File: src/rtl/hsv_pkg.sv
// Shared constants for the HSV setpoint generator: mode encodings and default ranges.
// Latency: n/a (constants only).
// Backpressure: n/a.
package hsv_pkg;

    // Mode encodings on the mode input
    localparam int MODE_STATIC  = 0;
    localparam int MODE_JUMP    = 1;
    localparam int MODE_SWEEP   = 2;
    localparam int MODE_HUE_ADJ = 3;
    localparam int MODE_VAL_ADJ = 4;
    localparam int MODE_SAT_ADJ = 5;

    // Default colour-space ranges
    localparam int HUE_MOD_DEF  = 360;
    localparam int SV_MAX_DEF   = 100;

endpackage

File: src/rtl/hsv_tick_div.sv
// Programmable tick divider: counts 0..term and pulses tick on the terminal count.
// Latency: tick is combinational from the current count; count advances each enabled cycle.
// Backpressure: none; clr overrides en and suppresses tick in the same cycle.
//
// Ports: clk, reset_n (async active-low), clr (sync clear), en (count enable),
//        term (terminal count, i.e. period-1), tick (one-cycle pulse at terminal count).
module hsv_tick_div #(
    parameter  int DIV = 2,
    localparam int CW  = (DIV > 1) ? $clog2(DIV) : 1
) (
    input  logic          clk,
    input  logic          reset_n,
    input  logic          clr,
    input  logic          en,
    input  logic [CW-1:0] term,
    output logic          tick
);

    logic [CW-1:0] cnt;

    assign tick = en & ~clr & (cnt == term);

    always_ff @(posedge clk or negedge reset_n) begin
        if (!reset_n) begin
            cnt <= '0;
        end else if (clr) begin
            cnt <= '0;
        end else if (en) begin
            cnt <= (cnt == term) ? '0 : cnt + CW'(1);
        end
    end

endmodule

File: src/rtl/hsv_mode_ctrl.sv
// HSV colour-setpoint generator: mode-driven hue/sat/val stepping with wrap/clamp and hold-to-accelerate.
// Latency: 1 cycle from divider tick to new setpoint; upd pulses in the same cycle the new value appears.
// Backpressure: none; free-running, consumer samples hue/sat/val whenever upd is high.
//
// Ports: clk, reset_n (async active-low), mode (operating mode), adj_btn (adjust hold),
//        dir_sw (0 inc / 1 dec), hue/sat/val (registered setpoints), upd (change strobe).
module hsv_mode_ctrl
    import hsv_pkg::*;
#(
    parameter int HW          = 9,
    parameter int SVW         = 7,
    parameter int MODE_W      = 4,
    parameter int HUE_MOD     = HUE_MOD_DEF,
    parameter int SV_MAX      = SV_MAX_DEF,
    parameter int HUE_INIT    = 120,
    parameter int SV_INIT     = 80,
    parameter int AUTO_STEP   = 60,
    parameter int DIV_SLOW    = 10_000_000,
    parameter int DIV_FAST    = 500_000,
    parameter int DIV_ADJ     = 1_000_000,
    parameter int ACCEL_AFTER = 16,
    parameter int ACCEL_STEP  = 5,
    parameter int SV_WRAP     = 1
) (
    input  logic              clk,
    input  logic              reset_n,
    input  logic [MODE_W-1:0] mode,
    input  logic              adj_btn,
    input  logic              dir_sw,
    output logic [HW-1:0]     hue,
    output logic [SVW-1:0]    sat,
    output logic [SVW-1:0]    val,
    output logic              upd
);

    // One shared divider sized for the longest period
    localparam int DIV_MAX = (DIV_SLOW > DIV_FAST)
                           ? ((DIV_SLOW > DIV_ADJ) ? DIV_SLOW : DIV_ADJ)
                           : ((DIV_FAST > DIV_ADJ) ? DIV_FAST : DIV_ADJ);
    localparam int CW = (DIV_MAX > 1) ? $clog2(DIV_MAX) : 1;
    localparam int AW = $clog2(ACCEL_AFTER + 1);

    localparam logic [HW-1:0]         HUE_INIT_V = HW'(HUE_INIT);
    localparam logic [HW-1:0]         AUTO_V     = HW'(AUTO_STEP);
    localparam logic [HW-1:0]         HSTEP_1    = HW'(1);
    localparam logic [HW-1:0]         HSTEP_A    = HW'(ACCEL_STEP);
    localparam logic [SVW-1:0]        SV_INIT_V  = SVW'(SV_INIT);
    localparam logic [SVW-1:0]        SSTEP_1    = SVW'(1);
    localparam logic [SVW-1:0]        SSTEP_A    = SVW'(ACCEL_STEP);
    localparam logic [AW-1:0]         ACC_MAX    = AW'(ACCEL_AFTER);
    localparam logic signed [HW+1:0]  HMOD       = (HW+2)'(HUE_MOD);
    localparam logic signed [SVW+1:0] SMAX       = (SVW+2)'(SV_MAX);
    localparam logic signed [SVW+1:0] SRANGE     = (SVW+2)'(SV_MAX + 1);

    // Hue step with true modulo wrap in both directions (step assumed < HUE_MOD)
    function automatic logic [HW-1:0] hue_step(input logic [HW-1:0] h,
                                               input logic [HW-1:0] st,
                                               input logic          dec);
        logic signed [HW+1:0] t;
        if (dec) t = $signed({2'b00, h}) - $signed({2'b00, st});
        else     t = $signed({2'b00, h}) + $signed({2'b00, st});
        if (t[HW+1])       t = t + HMOD;
        else if (t >= HMOD) t = t - HMOD;
        return t[HW-1:0];
    endfunction

    // S/V step: wrap across 0..SV_MAX or clamp at the ends
    function automatic logic [SVW-1:0] sv_step(input logic [SVW-1:0] x,
                                               input logic [SVW-1:0] st,
                                               input logic           dec);
        logic signed [SVW+1:0] t;
        if (dec) t = $signed({2'b00, x}) - $signed({2'b00, st});
        else     t = $signed({2'b00, x}) + $signed({2'b00, st});
        if (SV_WRAP != 0) begin
            if (t[SVW+1])     t = t + SRANGE;
            else if (t > SMAX) t = t - SRANGE;
        end else begin
            if (t[SVW+1])     t = '0;
            else if (t > SMAX) t = SMAX;
        end
        return t[SVW-1:0];
    endfunction

    logic [MODE_W-1:0] mode_q;
    logic [AW-1:0]     acc;
    logic              is_static, is_jump, is_sweep, is_hadj, is_vadj, is_sadj, is_adj;
    logic              div_run, div_clr, tick, acc_sat, chg;
    logic [CW-1:0]     term;
    logic [HW-1:0]     hstep, hue_d;
    logic [SVW-1:0]    sstep, sat_d, val_d;

    assign is_static = (mode == MODE_W'(MODE_STATIC));
    assign is_jump   = (mode == MODE_W'(MODE_JUMP));
    assign is_sweep  = (mode == MODE_W'(MODE_SWEEP));
    assign is_hadj   = (mode == MODE_W'(MODE_HUE_ADJ));
    assign is_vadj   = (mode == MODE_W'(MODE_VAL_ADJ));
    assign is_sadj   = (mode == MODE_W'(MODE_SAT_ADJ));
    assign is_adj    = is_hadj | is_vadj | is_sadj;

    // Releasing the button or changing mode restarts the period from zero
    assign div_run = is_jump | is_sweep | (is_adj & adj_btn);
    assign div_clr = (mode != mode_q) | ~div_run;

    // Terminal count follows the registered mode; it only matters once mode == mode_q
    always_comb begin
        term = '0;
        if (mode_q == MODE_W'(MODE_JUMP))
            term = CW'(DIV_SLOW - 1);
        else if (mode_q == MODE_W'(MODE_SWEEP) || mode_q == MODE_W'(MODE_HUE_ADJ))
            term = CW'(DIV_FAST - 1);
        else if (mode_q == MODE_W'(MODE_VAL_ADJ) || mode_q == MODE_W'(MODE_SAT_ADJ))
            term = CW'(DIV_ADJ - 1);
    end

    hsv_tick_div #(.DIV(DIV_MAX)) u_div (
        .clk     (clk),
        .reset_n (reset_n),
        .clr     (div_clr),
        .en      (div_run),
        .term    (term),
        .tick    (tick)
    );

    assign acc_sat = (acc == ACC_MAX);
    assign hstep   = acc_sat ? HSTEP_A : HSTEP_1;
    assign sstep   = acc_sat ? SSTEP_A : SSTEP_1;

    always_comb begin
        hue_d = hue;
        sat_d = sat;
        val_d = val;
        if (is_static)
            hue_d = HUE_INIT_V;
        else if (tick) begin
            if (is_jump)       hue_d = hue_step(hue, AUTO_V, 1'b0);
            else if (is_sweep) hue_d = hue_step(hue, HSTEP_1, 1'b0);
            else if (is_hadj)  hue_d = hue_step(hue, hstep, dir_sw);
            else if (is_vadj)  val_d = sv_step(val, sstep, dir_sw);
            else if (is_sadj)  sat_d = sv_step(sat, sstep, dir_sw);
        end
    end

    // A clamped step that leaves the value unchanged produces no strobe
    assign chg = (hue_d != hue) | (sat_d != sat) | (val_d != val);

    always_ff @(posedge clk or negedge reset_n) begin
        if (!reset_n) begin
            hue    <= HUE_INIT_V;
            sat    <= SV_INIT_V;
            val    <= SV_INIT_V;
            upd    <= 1'b0;
            mode_q <= '0;
            acc    <= '0;
        end else begin
            hue    <= hue_d;
            sat    <= sat_d;
            val    <= val_d;
            upd    <= chg;
            mode_q <= mode;
            if (div_clr || !is_adj)
                acc <= '0;
            else if (tick && !acc_sat)
                acc <= acc + AW'(1);
        end
    end

endmodule

File: config.mk
export PLATFORM = asap7
export DESIGN_NAME = hsv_mode_ctrl
export DESIGN_NICKNAME = d
export VERILOG_FILES = /design/src/rtl/hsv_pkg.sv /design/src/rtl/hsv_tick_div.sv /design/src/rtl/hsv_mode_ctrl.sv
export SDC_FILE = /design/constraint.sdc
export NUM_CORES = 1
export LEC_CHECK = 0
export BUFFER_PORTS_ARGS = -buffer_cell BUFx4_ASAP7_75t_R
export CAP_MARGIN = 20
export CORE_ASPECT_RATIO = 1.25
export CORE_MARGIN = 3
export CORE_UTILIZATION = 45
export CORNER = BC
export CTS_CLUSTER_SIZE = 8
export DETAILED_ROUTE_END_ITERATION = 10
export SLEW_MARGIN = 20
export SYNTH_ARGS = -nofsm -noshare
export SYNTH_HDL_FRONTEND = slang
export SYNTH_SLANG_ARGS = --single-unit
File: constraint.sdc
# times in ps, capacitances in fF
create_clock -name clk -period 1175 [get_ports clk]
set_input_delay 235 -clock clk [delete_from_list [all_inputs] [get_ports clk]]
set_output_delay 235 -clock clk [all_outputs]
set_load 1 [all_outputs]
==> impl_metrics.env, run 1 <==
export IMPL_slew_violations=0
export IMPL_p_switching_uw=70.6
export IMPL_syn_area_um2=84.0
export IMPL_fp_row_count=55
export IMPL_synth_compound_area_share_pct=21.4
export IMPL_vias=6598
export IMPL_die_y_um=21.3
export IMPL_place_congestion=0.602
export IMPL_ys_async_sr_fraction_pct=100
export IMPL_synth_comb_area_leader="simple AND/OR/NAND/NOR gates"
export IMPL_hold_buffers=0
export IMPL_min_period_ps=538
export IMPL_synth_main_ff_cell="DFFASRHQNx1"
export IMPL_postCtsSetupBuffers=0
export IMPL_finalClockSkew_ps=3.06
export IMPL_h_tree_depth=3
export IMPL_fin_ws_ps=637
export IMPL_p_int_uw=121
export IMPL_ios=32
export IMPL_design_area_um2=91.4
export IMPL_seq_area_frac_synth_pct=25.7
export IMPL_wl_m3_um=1120
export IMPL_drv_cap=0
export IMPL_cts_inserted_buffers=9
export IMPL_gr_total_overflow=0
export IMPL_hpwl_um=1510
export IMPL_yosys_area_share_simple_pct=35.4
export IMPL_fin_setup_tns_ps=0
export IMPL_path_clk_slew_ps=15
export IMPL_antenna_cells=0
export IMPL_end_kind="register"
export IMPL_finalCritPeriodShare_pct=45.8
export IMPL_critPathKind="input port to register"
export IMPL_critPathArrivalTime_ps=580
export IMPL_hold_viol=0
export IMPL_synth_top_cell_area_share_pct=25.7
export IMPL_root_buffer="BUFx4"
export IMPL_tightest_slew_ps=189
export IMPL_power_density_mw_per_mm2=2100
export IMPL_io_buffers=31
export IMPL_synthDistinctLibCells=34
export IMPL_clk_latency_ps=48
export IMPL_synth_fa_ha_area_share_pct=0.781
export IMPL_synth_area_leaders="DFFASRHQNx1 26%, XNOR2x2 9.2%, AND3x1 6.6%"
export IMPL_place_area_um2=89.5
export IMPL_peakVddDrop_uv=524
export IMPL_relSlewSlack_pct=41.0
export IMPL_drive_gt1_share_pct=27.3
export IMPL_drtPass1Iterations=4
export IMPL_pwr_share_clk_pct=34.6
export IMPL_cts_tree="built"
export IMPL_synth_top_area_cell="DFFASRHQNx1"
export IMPL_clockBufferDepth=2
export IMPL_grt_usage_pct=6.15
export IMPL_ys_ff_latch=57
export IMPL_synth_cells=690
export IMPL_synth_xor_area_share_pct=10.1
export IMPL_synth_most_common_cell="AND3x1"
export IMPL_power_frac_seq_pct=31.1
export IMPL_yosys_warnings=1
export IMPL_leakagePower_uw=0.0570
export IMPL_hold_class="register to register"
export IMPL_setup_viol_count_final=0
export IMPL_start_kind="input port"
export IMPL_dieWidth_um=18.2
export IMPL_m2_length_um=735
export IMPL_wl_um=2010
export IMPL_m4_wirelength_um=113
export IMPL_cp_max_fo=32
export IMPL_grt_pass1_wl_um=3110
export IMPL_drt_iter0_drc=199
export IMPL_dpl_worst_slack_ps=599
export IMPL_required_ps=1217
export IMPL_area_growth_syn_to_layout_pct=8.75
export IMPL_fmax_mhz=1860
export IMPL_grt_max_degree=58
export IMPL_initial_core_util_pct=46.6
export IMPL_status="finished clean"
export IMPL_rsz0062_at_grt="no"
export IMPL_cts_repair_resized=0
export IMPL_via_per_inst=7.70
export IMPL_ant_nets=0
export IMPL_cts_sinks=57
export IMPL_core_area_um2=180
export IMPL_nNetsFinal=750
export IMPL_power_uw=192
export IMPL_wl_per_cell_um=2.34
export IMPL_syn_mean_instance_area_um2=0.122
export IMPL_grt_pass1_vias=5995
export IMPL_drc_errors=0
export IMPL_swShare_pct=36.8
export IMPL_dieArea_um2=388
export IMPL_synth_common_cells="63 x AND3x1, 60 x AO21x1, 59 x NAND2x1"
export IMPL_combPwrFrac_pct=34.3
[worst paths after layout]
kind / start / endpoint / slack (ps) / cells past startpoint
min: val[6] / val[6] / 49 / 1
min reg2reg: val[6] / val[6] / 49 / 1
max reg2reg: u_div.cnt[0] / u_div.cnt[23] / 736 / 12
min in group asynchronous: reset_n / hue[7] / 195 / 1
max in group asynchronous: reset_n / sat[4] / 883 / 1
max: dir_sw / upd / 637 / 12
[area by class of cell]
cell class | instances | area (um^2)
well taps | 110 | 3.21
clock inverters | 3 | 0.248
tie cells | 57 | 2.49
clock buffers | 13 | 1.63
repair buffers | 31 | 3.16
multi-input cells | 537 | 56.9
flip-flops and latches | 57 | 21.6
fillers | 994 | 89.1
inverters | 49 | 2.14
[placed cells by master, fill, tap and decap left out, drive strengths merged, types with 6 or more instances in the layout]
cell | synthesis | layout
OR4 | 24 | 24
TIEHI | 1 | 57
DFFASRHQN | 57 | 57
OA21 | 21 | 21
AND3 | 63 | 63
AO221 | 8 | 8
OR3 | 49 | 49
INV | 49 | 52
AND4 | 17 | 17
AO21 | 60 | 60
OAI21 | 18 | 18
NAND2 | 59 | 59
NOR2 | 25 | 25
OA211 | 13 | 13
AO32 | 7 | 7
XNOR2 | 48 | 48
AND2 | 38 | 38
BUF | 46 | 44
NAND3 | 9 | 9
OR2 | 21 | 21
AO22 | 6 | 6
AOI21 | 16 | 16
[registers in the layout, indices dropped and copies added, names as in the netlist]
register / cells
acc: 5
hue: 9
mode_q: 4
sat: 7
u_div.cnt: 24
upd: 1
val: 7
[critical path, cell delays in order]
cell and delay (ps):
BUFx4 30, INVx1 49, AO21x1 28, AO32x1 22
XNOR2x2 22, AO32x1 37, AO21x1 23, AO32x1 23
OR4x1 25, OR4x1 27, OR3x1 21, OR4x1 23
[logic make-up after synthesis]
kind of cell    count (synthesis)
flops                          57
fa+ha+maj                       5
simple gates                  318
xor+xnor                       53
other cells                     1
compound gates                161
buf+inv                        95
[power by group through the flow]
stage / logic (uW) / clock network (uW) / registers (uW)
2_1_floorplan: 62.2 / 0 / 53.3
3_3_place_gp: 65.3 / 0 / 60.9
3_5_place_dp: 65.5 / 0 / 60.9
4_1_cts: 65.7 / 67.3 / 59.6
5_1_grt: 68.6 / 69.8 / 60.0
6_report: 65.8 / 66.4 / 59.7
[routing by layer]
| layer | vias up | global-route usage, % | share of wire, % |
|---|---|---|---|
| M3 | 309 | 14.0 | 56 |
| M4 | 43 | 1.17 | 5.6 |
| M5 | 0 | 1.32 | 1.7 |
| M2 | 3761 | 12.9 | 37 |
| M7 | - | 0 | 0 |
| M1 | 2485 | - | - |
| M6 | 0 | 0 | 0 |
[per-stage QoR]
stage	util, %	hold slack, ps	instances
global placement	49.6	48.7	841
global route	50.6	51.1	857
detailed placement	49.6	49.0	841
CTS	50.6	49.2	857
floorplan	-	47.5	746
finish	50.6	49.3	857
Power figures use the tool's default switching activity.
==> run 2, diff against run 1 <==
ABC_AREA = 1   (was unset)
PLACE_DENSITY = 0.66   (was unset)
clock period = 460 ps   (was 1175 ps; I/O delays follow)
==> run 2 against run 1 <==
Power grew to 2.6 times the previous value. Clock power increased to 2.6 times the previous value. Die area rose by 9.4%. Critical path type is now register to register. First-iteration DRC count shrank 49%. Synthesized area is 14% higher. Cell count increased by 18%. Clock skew rose by 1.3 ps. Count of clock-buffer cells in the layout unchanged. Sequential power rose by 130%. Combinational power increased to 3.1 times the previous value. Worst setup slack worse by 580 ps.
==> impl_metrics.env, run 2 <==
export IMPL_fin_setup_tns_ps=0
export IMPL_hold_end="mode_q[3]"
export IMPL_hold_class="input port to register"
export IMPL_fmax_mhz=2510
export IMPL_hpwl_um=1640
export IMPL_wl_um=2000
export IMPL_nNetsFinal=899
export IMPL_tightest_slew_ps=152
export IMPL_finalCritPeriodShare_pct=86.5
export IMPL_clk_latency_ps=48
export IMPL_die_y_um=22.3
export IMPL_cp_top_family="simple AND/OR/NAND/NOR gates"
export IMPL_critPathKind="register to register"
export IMPL_ios=32
export IMPL_reg2reg_from="acc[0]"
export IMPL_slowest_stage="DFFASRHQNx1"
export IMPL_leakagePower_uw=0.0657
export IMPL_r2r_end="upd"
export IMPL_critPathArrivalTime_ps=430
export IMPL_synth_area_leaders="DFFASRHQNx1 23%, NAND2x1 9.3%, NOR2x1 8.8%"
export IMPL_synth_common_cells="112 x INVx1, 102 x NAND2x1, 96 x NOR2x1"
export IMPL_regArea_um2=21.6
export IMPL_postCtsSetupBuffers=0
export IMPL_fin_util_pct=50.9
export IMPL_final_common_cell="INVx1"
export IMPL_cts_sinks=57
export IMPL_synth_comb_area_leader="simple AND/OR/NAND/NOR gates"
export IMPL_peakVddDrop_uv=1430
export IMPL_io_buffers=31
export IMPL_synth_xor_area_share_pct=9.40
export IMPL_yosys_warnings=1
export IMPL_setup_viol_count_final=0
export IMPL_cp_common_cell="AOI21x1"
export IMPL_antenna_cells=0
export IMPL_initial_core_util_pct=46.3
export IMPL_grt_usage_pct=5.69
export IMPL_synthDistinctLibCells=41
export IMPL_grt_max_degree=58
export IMPL_drive_gt1_share_pct=23.4
export IMPL_vias=6784
export IMPL_ys_async_sr_fraction_pct=100
export IMPL_wl_per_cell_um=1.97
export IMPL_ys_ff_latch=57
export IMPL_status="finished clean"
export IMPL_hold_buffers=0
export IMPL_syn_area_um2=95.5
export IMPL_hold_viol=0
export IMPL_cts_repair_resized=0
export IMPL_required_ps=492
export IMPL_finalClockSkew_ps=4.36
export IMPL_cp_max_fo=7
export IMPL_fp_row_count=59
export IMPL_via_per_inst=6.69
export IMPL_reg_largest_list="u_div.cnt: 24 flops, hue: 9 flops"
export IMPL_dieWidth_um=19.0
export IMPL_core_area_um2=206
export IMPL_fillers=1155
export IMPL_ant_nets=0
export IMPL_path_clk_slew_ps=16
export IMPL_synth_fa_ha_area_share_pct=0.412
export IMPL_min_period_ps=398
export IMPL_rsz0062_at_grt="no"
export IMPL_start_kind="register"
export IMPL_synth_cells=810
export IMPL_clockBufferDepth=2
export IMPL_crit_chain="NAND3x2 -> NOR2x2 -> NAND2x2 -> AOI21x1 -> AND3x1 -> AO21x1 -> AOI21x1 -> AOI21x1 -> NAND3x1 -> NAND2x1 -> INVx1 -> OAI21x1 -> AOI21x1 -> NAND3x1 -> NAND2x1 -> NOR2x1 -> NAND2x1"
export IMPL_yosys_area_share_simple_pct=37.6
export IMPL_drtPass1Iterations=4
export IMPL_min_delay_start="mode[3]"
export IMPL_gr_total_overflow=0
export IMPL_synth_top_cell_area_share_pct=22.6
export IMPL_largest_reg_flops=24
export IMPL_r2r_setup_slack_ps=62
export IMPL_ff2ff_path_depth=17
export IMPL_root_buffer="BUFx4"
export IMPL_drc_errors=0
export IMPL_min_path_cells=1
export IMPL_synth_top_area_cell="DFFASRHQNx1"
export IMPL_end_kind="register"
export IMPL_multi_input_area_um2=66.0
export IMPL_seq_area_frac_synth_pct=22.6
export IMPL_drt_iter0_drc=102
export IMPL_power_density_mw_per_mm2=4820
export IMPL_mostFrequentLayoutCells="112 x INVx1, 102 x NAND2x1, 96 x NOR2x1, 57 x DFFASRHQNx1, 57 x TIEHIx1"
export IMPL_drv_cap=0
export IMPL_relSlewSlack_pct=52.4
export IMPL_syn_mean_instance_area_um2=0.118
export IMPL_area_growth_syn_to_layout_pct=10.1
export IMPL_place_congestion=0.566
export IMPL_h_tree_depth=3
export IMPL_grt_pass1_vias=6251
export IMPL_largest_register="u_div.cnt"
export IMPL_cts_inserted_buffers=9
export IMPL_crit_path_max_incr_delay_ps=65
export IMPL_synth_most_common_cell="INVx1"
export IMPL_cts_tree="built"
export IMPL_slew_violations=0
export IMPL_synth_compound_area_share_pct=21.6
export IMPL_grt_pass1_wl_um=3170
export IMPL_dieArea_um2=424
export IMPL_path_buf_inv=1
export IMPL_synth_main_ff_cell="DFFASRHQNx1"
[run 2: cell types whose count changed after synthesis, sizes merged, moves of 19 or more]
cell	change
AOI21	+31
XOR2	+41
AND3	-19
OR2	-21
INV	+76
NAND3	+22
BUF	-20
OR3	-48
NAND2	+55
XNOR2	-38
OAI21	+36
NOR2	+81
[run 2: where the power goes]
group | total [uW] | internal (uW) | switching, uW
clock network | 170 | 91.7 | 77.8
logic | 201 | 83.3 | 118
registers | 136 | 125 | 11.0
total | 507 | 300 | 207
[run 2: cells by family after synthesis]
group / Yosys count
other: 1
buffers and inverters: 151
xor gates and xnor gates: 56
AOI/OAI and AO/OA: 187
DFF: 57
adders and majority gates: 3
and+or+nand+nor: 355
[run 2: worst max-delay path by stage]
stage	depth (start not counted)	from	end	slack, ps
floorplan	19	mode[0]	upd	79
global placement	21	dir_sw	upd	63
detailed placement	21	dir_sw	upd	59
CTS	17	acc[0]	upd	64
global route	17	acc[0]	upd	47
finish	17	acc[0]	upd	62
[run 2: cell type report]
cell class	count	share of cell area, %
tap	118	3.27
clock buffer	13	1.55
clock inverter	3	0.236
timing repair buffer	40	3.81
sequential	57	20.5
inverter	125	5.48
multi-input combinational	601	62.7
tie	57	2.37
[run 2: routing by layer]
| metal | vias up | wire length, um | GRT usage [%] | part of all wire [%] |
|---|---|---|---|---|
| M7 | - | 0 | 0 | 0 |
| M6 | 0 | 0 | 0 | 0 |
| M5 | 0 | 52 | 1.46 | 2.6 |
| M4 | 47 | 106 | 1.12 | 5.3 |
| M3 | 246 | 1070 | 12.6 | 53 |
| M2 | 3776 | 770 | 12.1 | 39 |
| M1 | 2715 | - | - | - |
[run 2: through the flow]
| stage | power [uW] | std cells | hold slack (ps) | area (um^2) | setup WS (ps) |
|---|---|---|---|---|---|
| global route | 525 | 1014 | 46.8 | 105 | 46.9 |
| CTS | 510 | 1014 | 49.1 | 105 | 64.1 |
| detailed placement | 341 | 998 | 51.2 | 103 | 59.4 |
| floorplan | 309 | 866 | 49.1 | 98.0 | 79.2 |
| global placement | 340 | 998 | 52.3 | 103 | 62.8 |
| finish | 507 | 1014 | 50.1 | 105 | 61.9 |
[run 2: worst reg2reg max path: stages (launching register included)]
cell         delay, ps
DFFASRHQNx1         65
NAND3x2             29
NOR2x2              23
NAND2x2             21
AOI21x1             23
AND3x1              33
AO21x1              29
AOI21x1             23
AOI21x1             29
NAND3x1             23
NAND2x1              8
INVx1                8
OAI21x1              8
AOI21x1             15
NAND3x1             14
NAND2x1             15
NOR2x1              10
NAND2x1              8
